`src/rtl/palette_arbiter_if.sv`:
```
// CPU-side request bus of the palette arbiter (PPUDATA accesses into the palette RAM).
interface palette_arbiter_if;
    logic       cpu_req;
    logic       cpu_wr;
    logic [4:0] cpu_addr;
    logic [7:0] cpu_wdata;
    logic       cpu_busy;
    logic       cpu_ack;
    logic [7:0] cpu_rdata;

    modport master (
        output cpu_req, cpu_wr, cpu_addr, cpu_wdata,
        input  cpu_busy, cpu_ack, cpu_rdata
    );

    modport slave (
        input  cpu_req, cpu_wr, cpu_addr, cpu_wdata,
        output cpu_busy, cpu_ack, cpu_rdata
    );
endinterface

```
`src/rtl/palette_arbiter.sv`:
```
// Time-shares the single-port palette RAM between the renderer and one buffered CPU request.
// Optional greyscale masking of renderer colours is enabled by defining PAL_GREY_EN.
module palette_arbiter #(
    parameter int MAX_WAIT = 8
) (
    input  logic                    clk,
    input  logic                    rst,
    input  logic                    rend_en,
    input  logic [4:0]              rend_addr,
    output logic                    rend_valid,
    output logic [5:0]              rend_color,
    palette_arbiter_if.slave        cpu,
    input  logic                    grey,
    output logic [4:0]              pal_addr,
    output logic                    pal_wr,
    output logic [7:0]              pal_wdata,
    input  logic [7:0]              pal_rdata
);

    localparam int            WW       = $clog2(MAX_WAIT + 1);
    localparam logic [WW-1:0] WAIT_MAX = WW'(MAX_WAIT);

    function automatic logic [WW-1:0] wait_inc(input logic [WW-1:0] w);
        return (w == WAIT_MAX) ? w : w + WW'(1);
    endfunction

    function automatic logic [4:0] backdrop_remap(input logic [4:0] a);
        return (a[1:0] == 2'b00) ? 5'h00 : a;
    endfunction

    logic          busy_q, pend_q;
    logic [WW-1:0] wait_q, wait_d;
    logic          buf_wr_q;
    logic [4:0]    buf_addr_q;
    logic [7:0]    buf_wdata_q;
    logic          grant_rend, grant_cpu, accept;

    logic          rend_vld_p1_q, steal_p1_q, cpu_p1_q, rd_p1_q;
    logic          rend_vld_p2_q, ack_p2_q;
    logic [5:0]    color_p2_q, color_d;
    logic [7:0]    rdata_p2_q;

`ifdef PAL_GREY_EN
    function automatic logic [5:0] grey_mask(input logic [5:0] c, input logic g);
        return g ? (c & 6'h30) : c;
    endfunction
    assign color_d = grey_mask(pal_rdata[5:0], grey);
`else
    logic unused_grey;
    assign unused_grey = grey;
    assign color_d     = pal_rdata[5:0];
`endif

    // Slot N: renderer owns the slot unless a pending CPU request has waited long enough.
    always_comb begin
        grant_rend = 1'b0;
        grant_cpu  = 1'b0;
        if (!rst) begin
            grant_cpu  = pend_q && (!rend_en || (wait_q == WAIT_MAX));
            grant_rend = rend_en && !grant_cpu;
        end
        pal_addr  = 5'h00;
        pal_wr    = 1'b0;
        pal_wdata = 8'h00;
        if (grant_cpu) begin
            pal_addr  = buf_addr_q;
            pal_wr    = buf_wr_q;
            pal_wdata = buf_wr_q ? buf_wdata_q : 8'h00;
        end else if (grant_rend) begin
            pal_addr = backdrop_remap(rend_addr);
        end
        accept = cpu.cpu_req && !busy_q;
        if (grant_cpu)
            wait_d = '0;
        else if (pend_q)
            wait_d = wait_inc(wait_q);
        else
            wait_d = wait_q;
    end

    always_ff @(posedge clk) begin
        if (accept) begin
            buf_wr_q    <= cpu.cpu_wr;
            buf_addr_q  <= cpu.cpu_addr;
            buf_wdata_q <= cpu.cpu_wdata;
        end
    end

    always_ff @(posedge clk) begin
        if (rst) begin
            busy_q        <= 1'b0;
            pend_q        <= 1'b0;
            wait_q        <= '0;
            rend_vld_p1_q <= 1'b0;
            steal_p1_q    <= 1'b0;
            cpu_p1_q      <= 1'b0;
            rd_p1_q       <= 1'b0;
            rend_vld_p2_q <= 1'b0;
            ack_p2_q      <= 1'b0;
            color_p2_q    <= 6'h00;
            rdata_p2_q    <= 8'h00;
        end else begin
            wait_q <= wait_d;
            if (accept) begin
                busy_q <= 1'b1;
                pend_q <= 1'b1;
            end else begin
                if (grant_cpu) pend_q <= 1'b0;
                if (ack_p2_q)  busy_q <= 1'b0;
            end
            // Stage p1: RAM read in flight, remember who owns the slot
            rend_vld_p1_q <= grant_rend;
            steal_p1_q    <= grant_cpu && rend_en;
            cpu_p1_q      <= grant_cpu;
            rd_p1_q       <= grant_cpu && !buf_wr_q;
            // Stage p2: capture RAM data into the output registers
            rend_vld_p2_q <= rend_vld_p1_q || steal_p1_q;
            if (rend_vld_p1_q) color_p2_q <= color_d;
            ack_p2_q <= cpu_p1_q;
            if (cpu_p1_q && rd_p1_q) rdata_p2_q <= pal_rdata;
        end
    end

    assign rend_valid    = rend_vld_p2_q;
    assign rend_color    = color_p2_q;
    assign cpu.cpu_busy  = busy_q;
    assign cpu.cpu_ack   = ack_p2_q;
    assign cpu.cpu_rdata = rdata_p2_q;

endmodule

```
`src/flat_wrapper.sv`:
```
// flat-port wrapper written by rule: the top's interface ports become plain ports
module palette_arbiter_flat 
#(
    parameter int MAX_WAIT = 8
)
  (clk, rst, rend_en, rend_addr, rend_valid, rend_color, grey, pal_addr, pal_wr, pal_wdata, pal_rdata, cpu_cpu_req, cpu_cpu_wr, cpu_cpu_addr, cpu_cpu_wdata, cpu_cpu_busy, cpu_cpu_ack, cpu_cpu_rdata);
  palette_arbiter_if cpu_i ();
  input  logic clk;
  input  logic rst;
  input  logic rend_en;
  input  logic [4:0] rend_addr;
  output logic rend_valid;
  output logic [5:0] rend_color;
  input  logic grey;
  output logic [4:0] pal_addr;
  output logic pal_wr;
  output logic [7:0] pal_wdata;
  input  logic [7:0] pal_rdata;
  input wire logic [$bits(cpu_i.cpu_req)-1:0] cpu_cpu_req;
  input wire logic [$bits(cpu_i.cpu_wr)-1:0] cpu_cpu_wr;
  input wire logic [$bits(cpu_i.cpu_addr)-1:0] cpu_cpu_addr;
  input wire logic [$bits(cpu_i.cpu_wdata)-1:0] cpu_cpu_wdata;
  output wire logic [$bits(cpu_i.cpu_busy)-1:0] cpu_cpu_busy;
  output wire logic [$bits(cpu_i.cpu_ack)-1:0] cpu_cpu_ack;
  output wire logic [$bits(cpu_i.cpu_rdata)-1:0] cpu_cpu_rdata;
  assign cpu_i.cpu_req = cpu_cpu_req;
  assign cpu_i.cpu_wr = cpu_cpu_wr;
  assign cpu_i.cpu_addr = cpu_cpu_addr;
  assign cpu_i.cpu_wdata = cpu_cpu_wdata;
  assign cpu_cpu_busy = cpu_i.cpu_busy;
  assign cpu_cpu_ack = cpu_i.cpu_ack;
  assign cpu_cpu_rdata = cpu_i.cpu_rdata;
  palette_arbiter #(.MAX_WAIT(MAX_WAIT)) u_core (.clk(clk), .rst(rst), .rend_en(rend_en), .rend_addr(rend_addr), .rend_valid(rend_valid), .rend_color(rend_color), .cpu(cpu_i), .grey(grey), .pal_addr(pal_addr), .pal_wr(pal_wr), .pal_wdata(pal_wdata), .pal_rdata(pal_rdata));
endmodule
```
`config.mk`:
```
export PLATFORM = ihp-sg13g2
export DESIGN_NAME = palette_arbiter_flat
export DESIGN_NICKNAME = d
export VERILOG_FILES = /design/src/rtl/palette_arbiter_if.sv /design/src/rtl/palette_arbiter.sv /design/src/flat_wrapper.sv
export SDC_FILE = /design/constraint.sdc
export NUM_CORES = 1
export LEC_CHECK = 0
export ABC_AREA = 1
export BUFFER_PORTS_ARGS = -buffer_cell sg13g2_buf_2
export CAP_MARGIN = 20
export CELL_PAD_IN_SITES_DETAIL_PLACEMENT = 0
export CELL_PAD_IN_SITES_GLOBAL_PLACEMENT = 2
export CORE_MARGIN = 20
export CORE_UTILIZATION = 34
export CTS_BUF_LIST = sg13g2_buf_8
export DETAILED_ROUTE_END_ITERATION = 8
export GPL_ROUTABILITY_DRIVEN = 0
export PLACE_DENSITY = 0.91
export SLEW_MARGIN = 40
export SYNTH_ARGS = -nofsm -noshare
export SYNTH_HDL_FRONTEND = slang
export SYNTH_SLANG_ARGS = --single-unit
```
`constraint.sdc`:
```
create_clock -name clk -period 1.14 [get_ports clk]
set_input_delay 0.342 -clock clk [delete_from_list [all_inputs] [get_ports clk]]
set_output_delay 0.342 -clock clk [all_outputs]
set_load 0.005 [all_outputs]
```
### After elaboration in Yosys (flattened, before gate mapping)

Index checks and enable logic that the tools add are counted.

* add/subtract/negate cells: 1
* eq/ne operators: 1
* reductions and logical operators: 17
* bitwise operators: 1
* muxes and demuxes: 12

Operators by type and width (number)
* $mux W8: 2
* $mux W5: 3
* $mux W1: 7
* $logic_and A1 B1 Y1: 6
* $add A4 B1 Y4 const B: 1
* $eq A4 B4 Y1 const B: 1
* $logic_not A1 Y1: 4
* $reduce_bool A2 Y1: 2
* $logic_not A2 Y1: 1
* $logic_or A1 B1 Y1: 2
* $reduce_and A2 Y1: 1
* $reduce_or A2 Y1: 1
* $not A1 Y1: 1

* register bits: 40
* output and inout bits: 31

### Longest topological paths before layout

Gate-level depths: netlist of the first run.

* depth after elaboration: 8
* mapped depth: 8

### Worst setup path before layout of the first run

No wires, ideal clock.

* path kind: input to output
* start point: input port rend_en
* end point: output port pal_wdata[0]
* stages: 5
* arrival: 0.783 ns
* setup slack: 0.015 ns
* data required time: 0.798 ns
* path buffers: 0
* path through: nand2_2 -> nand2_2 -> nor2_2 -> nand2_2 -> nor2b_1

* longest elaborated chain between the ends: 5

RTL lines
* from (decl): line flat_wrapper.sv:10 `input logic rend_en;`
* $logic_not A1 Y1: line palette_arbiter.sv:59 `grant_cpu = pend_q && (!rend_en || (wait_q == WAIT_MAX));`
* $logic_or A1 B1 Y1: line palette_arbiter.sv:59
* $logic_and A1 B1 Y1: line palette_arbiter.sv:59
* $mux W1: line palette_arbiter.sv:58 `if (!rst) begin`
* $mux W8: line palette_arbiter.sv:65 `if (grant_cpu) begin`
* to (decl): line flat_wrapper.sv:17 `output logic [7:0] pal_wdata;`

Every way passes these cells.

### Worst setup path after layout of the first run

* start point: register u_core.wait_q[3]
* end point: output port pal_wdata[7]

* longest elaborated chain between the ends: 5

RTL lines
* from (decl): line palette_arbiter.sv:32 `logic [WW-1:0] wait_q, wait_d;`
* from (signal assigned): line palette_arbiter.sv:103 `wait_q <= wait_d;`
* $eq A4 B4 Y1: line palette_arbiter.sv:59
* $logic_or A1 B1 Y1: line palette_arbiter.sv:59
* $logic_and A1 B1 Y1: line palette_arbiter.sv:59
* $mux W1: line palette_arbiter.sv:58
* $mux W8: line palette_arbiter.sv:65

Every way passes these cells.

==> reports/qor.csv, run 1 <==
stage,metric,value,unit
run_status,status,"finished, violations left",
run_status,violations,negative setup slack,
detailed_routing,postRouteWirelength,5830,microns
floorplanning,initial_core_util,36.2,%
yosys,synth_warnings,1,
timing,fmax,768,MHz
yosys,seq_area_frac_synth,62.5,%
timing,worst_slack,-162,ps
global_routing,grt_pass1_wl,8910,microns
clock_network,insertion_delay,170,ps
clock_network,h-tree-depth,3,
yosys,synth_top_cells_by_count,"dfrbpq_1 (40), a21oi_1 (20), inv_1 (19)",
setup_path,timing.rr.end,u_core.wait_q[1]$_SDFFE_PP0P_,
finish,drive_gt1_share,32.2,%
timing,setup_viol,14,
floorplanning,design.core.area,8670,sq um
yosys,netlist.area_leader.share,62.5,%
yosys,syn-instance-count,166,
timing,final-hold-violation-count,0,
placed_design,dp_hpwl,4830,microns
floorplanning,taps,0,
setup_path,r2r_start,u_core.wait_q[3]$_SDFFE_PP0P_,
yosys,synth_top_area_cell,dfrbpq_1,
global_routing,grt_max_degree,9,
setup_path,end_kind,primary output,
global_routing,grt_use_total,4.52,%
setup_path,rrSetupSlack,250,ps
detailed_routing,first_iter_violations,25,
setup_path,r2r.worst_path.cells,9,
hold_path,hp-start,u_core.cpu_p1_q$_SDFF_PP0_,
clock_network,cts_sinks,40,
timing,tightest_slew,167,ps
power,power,0.00321,W
clock_network,root_buffer,buf_8,
global_routing,grt_pass1_vias,1536,
yosys,synth-main-ff-cell,dfrbpq_1,
placed_design,io_buffers,61,
clock_network,path_clk_slew,30,ps
yosys,synth_area_leaders,"dfrbpq_1 (62%), mux2_1 (8.1%), a21oi_1 (5.8%), o21ai_1 (4.0%), inv_1 (3.3%)",
power,p_per_area,740,nW/um^2
global_routing,antenna_found_initial,0,
power,peakVddDrop,6670,uV
flow_run,maxCapViolations,0,
detailed_routing,wl_per_cell,20.2,microns
finish,stdcell_count,289,
yosys,yosys.cell_count.top_type,dfrbpq_1,
hold_path,hold_path_class,flop to flop,
timing,clock_skew,2.61,ps
clock_network,cts_tree,built,
detailed_routing,drc,0,
timing,drv_fanout,0,
timing,finalMaxSlewViolations,0,
timing,relSlewSlack,93.4,%
yosys,ys_seq_elements,40,
floorplanning,rows,24,
hold_path,hold_depth,1,
timing,fin_crit_sh,114,%
yosys,synthesis.area,3140,sq um
timing,rsz0062_at_grt,yes,
finish,syn_to_final_growth,38.2,%
yosys,ys_types,20,
setup_path,cp_data_arrival_time,960,ps
finish,finalNetCount,323,
setup_path,startpoint_type,flop,
global_routing,overflow,0,
detailed_routing,metal2_length,2850,microns
clock_network,cts_hold_buf,0,
floorplanning,fp.dieW,136,microns
timing,period_needed,1300,ps
floorplanning,pin_count,63,
power,power_leakage,291,nW
detailed_routing,metal4_wirelength,16,microns
detailed_routing,vias_per_cell,4.58,
floorplanning,fp.dieH,136,microns
detailed_routing,route.vias.total,1325,
detailed_routing,route.metal3.wl,2960,microns
detailed_routing,ant_nets,0,
setup_path,required,800,ps
clock_network,cts_buffer_depth,2,
detailed_routing,dr.pass1.iters,4,
finish,diodes,0,
floorplanning,dieArea,18500,sq um
yosys,syn_area_per_cell,18.9,sq um
clock_network,numCtsBuffers,9,
setup_path,critical_path_class,flop to primary output,
placed_design,dp.cells,278,
hold_path,hold_end,u_core.cpu.cpu_ack$_SDFF_PP0_,
setup_path,crit_fanout,7,
timing,hold_ws,281,ps
per-layer routing:
metal / part of all wire, % / track usage [%]
Metal2: 49 / 9.84
Metal3: 51 / 8.37
Metal4: 0.27 / 0
Metal5: 0 / 0
metrics by stage:
stage          utilization (%)  cell area, sq um  setup WS, ps  setup TNS (ps)
2_1_floorplan                -              3420          14.5               0
3_3_place_gp              47.0              4080         -83.8           -1010
3_5_place_dp              47.0              4080         -91.7           -1110
4_1_cts                   49.8              4320          -191           -2510
5_1_grt                   50.0              4340          -238           -3130
6_report                  50.0              4340          -162           -2040
worst max-delay path, cell delays in order (launching register included):
cell      delay (ps)
dfrbpq_2         180
inv_2             30
nor2_2            50
nand2_2           60
nand2_2           40
nand2_2           50
nor2_2            80
nand2_2           70
buf_8             90
nor2b_1           50
buf_2             90
cells by family (layout without fill, tap and decap cells):
family          count (synthesis)  count (layout)  synth area share [%]
compound gates                 34              34                  9.83
mux                            14              14                  8.10
flops                          40              40                  62.5
simple gates                   50              50                  13.9
xor+xnor                        1               1                 0.463
buf+inv                        26             110                  4.97
other cells                     1              40                 0.231
placed cells by master, fill, tap and decap left out, types with 2 or more instances in the layout:
cell / count
nor3_1: 3
nor2b_1: 6
nand2_2: 5
nor2b_2: 4
nor2_1: 8
o21ai_1: 14
buf_8: 10
inv_1: 18
mux2_1: 14
dfrbpq_2: 2
nand2_1: 12
inv_2: 2
buf_2: 67
buf_1: 13
nand2b_1: 2
nor2_2: 3
a21oi_1: 20
dfrbpq_1: 38
tiehi: 40
nand4_1: 5
repair_timing:
action	in CTS	in global routing
setup endpoints to repair	14	14
resized for setup	3	7
pin swaps	1	1
setup buffers	2	0
power by group:
part / switching (W) / total (W) / internal, W
Clock: 0.000344 / 0.000922 / 0.000578
Sequential: 0.0000364 / 0.00206 / 0.00202
Combinational: 0.0000934 / 0.000232 / 0.000139
Total: 0.000473 / 0.00321 / 0.00274
worst max-delay path by stage:
stage | startpoint | endpoint | slack, ps
CTS | u_core.wait_q[3]$_SDFFE_PP0P_ | pal_wdata[2] | -190
floorplan | rend_en | pal_wdata[0] | 10
finish | u_core.wait_q[3]$_SDFFE_PP0P_ | pal_wdata[7] | -160
detailed placement | rend_en | pal_wdata[2] | -90
global route | u_core.wait_q[3]$_SDFFE_PP0P_ | pal_addr[1] | -240
global placement | rend_en | pal_addr[0] | -80
layout make-up:
type,instances,area (sq um)
sequential,40,1960
fill,520,4330
inverter,20,112
clock buffer,9,212
timing repair buffer,81,726
tie,40,290
multi-input combinational,99,1030
sequential cells by signal, summed over array words and instances (netlist names):
name / flops
u_core.buf_wdata_q: 8
u_core.cpu.cpu_rdata: 8
u_core.rend_color: 6
u_core.buf_addr_q: 5
u_core.wait_q: 4
u_core.buf_wr_q: 1
u_core.cpu.cpu_ack: 1
u_core.cpu.cpu_busy: 1
u_core.cpu_p1_q: 1
u_core.pend_q: 1
u_core.rd_p1_q: 1
u_core.rend_valid: 1
u_core.rend_vld_p1_q: 1
u_core.steal_p1_q: 1
(Power assumes the default switching activity.)
==> inputs of run 2 (changes only) <==
==> constraint.sdc (replaced) <==
create_clock -name clk -period 1.35 [get_ports clk]
set_input_delay 0.405 -clock clk [delete_from_list [all_inputs] [get_ports clk]]
set_output_delay 0.405 -clock clk [all_outputs]
set_load 0.005 [all_outputs]
==> run 2 against run 1 <==
The flow still finishes with violations (negative setup slack); routed wire length is 1.7% lower; non-clock buffer count fell by 4; worst setup slack gained 140 ps; clock skew rose by 1.0 ps; flip-flop and latch count is the same; global-route usage is essentially flat; power down 15%; highest routed layer unchanged.
==> reports/qor.csv, run 2 (same netlist as run 1, synthesis figures left out) <==
stage,metric,value,unit,change
timing,setup_viol,9,,-5
clock_network,insertion_delay,170,ps,about the same
detailed_routing,ant_nets,0,,unchanged
global_routing,grt_max_degree,9,,unchanged
power,power_leakage,295,nW,+1.3%
clock_network,numCtsBuffers,9,,unchanged
timing,hold_ws,273,ps,-8.86 ps
detailed_routing,route.vias.total,1290,,-2.6%
timing,worst_slack,-19.4,ps,+142 ps
clock_network,cts_buffer_depth,2,,unchanged
floorplanning,design.core.area,8670,sq um,unchanged
floorplanning,fp.dieW,136,microns,unchanged
setup_path,critical_path_class,flop to primary output,,
clock_network,cts_tree,built,,
timing,final-hold-violation-count,0,,unchanged
setup_path,end_kind,primary output,,
setup_path,worstPathCellList,"inv_2, nor2_2, nand2_2, nand2_2, nand2_2, nor2_2, nand2_2, buf_8, nor2b_1, buf_2",,
finish,drive_gt1_share,31.6,%,-0.60 points
timing,finalMaxSlewViolations,0,,unchanged
placed_design,dp_hpwl,4740,microns,-1.9%
power,combPwrFrac,7.3,%,about the same
floorplanning,fp.dieH,136,microns,unchanged
clock_network,cts_hold_buf,0,,unchanged
finish,finalNetCount,319,,-1.2%
finish,final_util,49.9,%,-0.10 points
detailed_routing,first_iter_violations,31,,+24%
floorplanning,pin_count,63,,unchanged
placed_design,io_buffers,61,,unchanged
timing,fin_tns_setup,-88.1,ps,+1950 ps
clock_network,cts_sinks,40,,unchanged
setup_path,r2r.worst_path.cells,5,,-4
setup_path,startpoint_type,flop,,
setup_path,rrSetupSlack,450,ps,+200 ps
hold_path,hold_depth,1,,unchanged
clock_network,h-tree-depth,3,,unchanged
timing,relSlewSlack,91.0,%,-2.3 points
timing,fmax,730,MHz,
floorplanning,taps,0,,unchanged
finish,syn_to_final_growth,37.9,%,
finish,diodes,0,,unchanged
setup_path,critPathSlowestCell,dfrbpq_2,,
setup_path,worst_path_dominant_cell_family,simple AND/OR/NAND/NOR gates,,
setup_path,required,950,ps,+150 ps
power,p_per_area,628,nW/um^2,-15%
power,switching_share,14.8,%,+0.044 points
timing,tightest_slew,225,ps,+58.5 ps
power,p_int,0.00231,W,-15%
power,power_switching,0.000402,W,-15%
detailed_routing,dr.pass1.iters,4,,unchanged
finish,final_cell_mix,"buf_2 (64), tiehi (40), dfrbpq_1 (37), a21oi_1 (20), inv_1 (19)",,
setup_path,crit_fanout,7,,unchanged
detailed_routing,drc,0,,unchanged
clock_network,path_clk_slew,30,ps,about the same
finish,layout_commonest_cell,buf_2,,
floorplanning,initial_core_util,36.2,%,unchanged
placed_design,place_ws,-18.1,ps,+73.6 ps
setup_path,path_buf_inv,3,,unchanged
setup_path,r2r_start,u_core.cpu_p1_q$_SDFF_PP0_,,
setup_path,cpPeakStageDelay,190,ps,about the same
setup_path,path_common_cell,nand2_2,,
global_routing,grt_use_total,4.48,%,-0.039 points
placed_design,dp.cells,273,,-1.8%
power,peakVddDrop,4710,uV,-29%
detailed_routing,wl_per_cell,20.1,microns,-0.34%
timing,drv_fanout,0,,unchanged
floorplanning,dieArea,18500,sq um,unchanged
detailed_routing,vias_per_cell,4.53,,-1.3%
run_status,status,"finished, violations left",,
clock_network,root_buffer,buf_8,,
timing,rsz0062_at_grt,yes,,
setup_path,timing.rr.end,u_core.cpu.cpu_rdata[3]$_SDFFE_PP0P_,,
finish,stdcell_count,285,,-1.4%
power,p_seq_share,63.9,%,about the same
hold_path,hold_end,u_core.cpu.cpu_ack$_SDFF_PP0_,,
timing,period_needed,1370,ps,
hold_path,hold_path_class,flop to flop,,
setup_path,cp_data_arrival_time,960,ps,about the same
global_routing,overflow,0,,unchanged
power,clkPwrFrac,28.8,%,about the same
flow_run,maxCapViolations,0,,unchanged
finish,fillers,513,,-1.3%
timing,fin_crit_sh,101,%,
global_routing,antenna_found_initial,0,,unchanged
detailed_routing,postRouteWirelength,5730,microns,-1.7%
hold_path,hp-start,u_core.cpu_p1_q$_SDFF_PP0_,,
timing,clock_skew,3.65,ps,+1.04 ps
global_routing,grt_pass1_vias,1420,,-7.6%
global_routing,grt_pass1_wl,8690,microns,-2.4%
run_status,violations,negative setup slack,,
floorplanning,rows,24,,unchanged
[run 2: changes by cell type in the layout (fill, tap and decap cells not counted)]
cell	delta
buf_1	-3
buf_2	-3
buf_8	+2
nor2b_1	+2
nor2b_2	-2
dfrbpq_1	-1
dfrbpq_2	+1
inv_1	+1
inv_2	-1
[run 2: worst max path at each step]
| stage | start | end | cells after the start |
|---|---|---|---|
| detailed placement | rend_en | pal_wdata[3] | 8 |
| floorplan | rend_en | pal_wdata[0] | 5 |
| global route | u_core.wait_q[3]$_SDFFE_PP0P_ | pal_wdata[6] | 10 |
| finish | u_core.wait_q[3]$_SDFFE_PP0P_ | pal_wdata[6] | 10 |
| CTS | u_core.wait_q[3]$_SDFFE_PP0P_ | pal_wdata[2] | 10 |
| global placement | rend_en | pal_addr[0] | 8 |
[run 2: layout make-up]
| type | instances | area, sq um | area share [%] |
|---|---|---|---|
| Tie cell | 40 | 290 | 6.71 |
| Inverter | 20 | 111 | 2.56 |
| Clock buffer | 9 | 212 | 4.91 |
| Sequential cell | 40 | 1970 | 45.4 |
| Timing Repair Buffer | 77 | 724 | 16.7 |
| Multi-Input combinational cell | 99 | 1030 | 23.7 |
[run 2: metrics by stage]
stage	total power, W	instance area [sq um]
2_1_floorplan	0.00185	3420
3_3_place_gp	0.00194	4070
3_5_place_dp	0.00194	4070
4_1_cts	0.00274	4320
5_1_grt	0.00281	4330
6_report	0.00272	4330
[run 2: repair_timing]
item	CTS	global route
pin swaps	1	1
endpoints found under the setup margin	14	14
setup buffers	3	0
gates resized for setup	5	3
[run 2: power by group through the flow]
stage / Combinational (W) / Sequential, W / Clock (W)
global route: 0.000219 / 0.00174 / 0.000848
floorplan: 0.000114 / 0.00174 / 0
detailed placement: 0.000195 / 0.00175 / 0
CTS: 0.000198 / 0.00174 / 0.000806
global placement: 0.000193 / 0.00175 / 0
finish: 0.000198 / 0.00174 / 0.000782
[run 2: metal layers]
metal   track usage (%)  vias up  wire length, microns
Metal2             9.59      508                  2820
Metal4                0        0                    22
Metal3             8.42        4                  2880
Metal1                -      778                     -
Metal5                0        -                     0
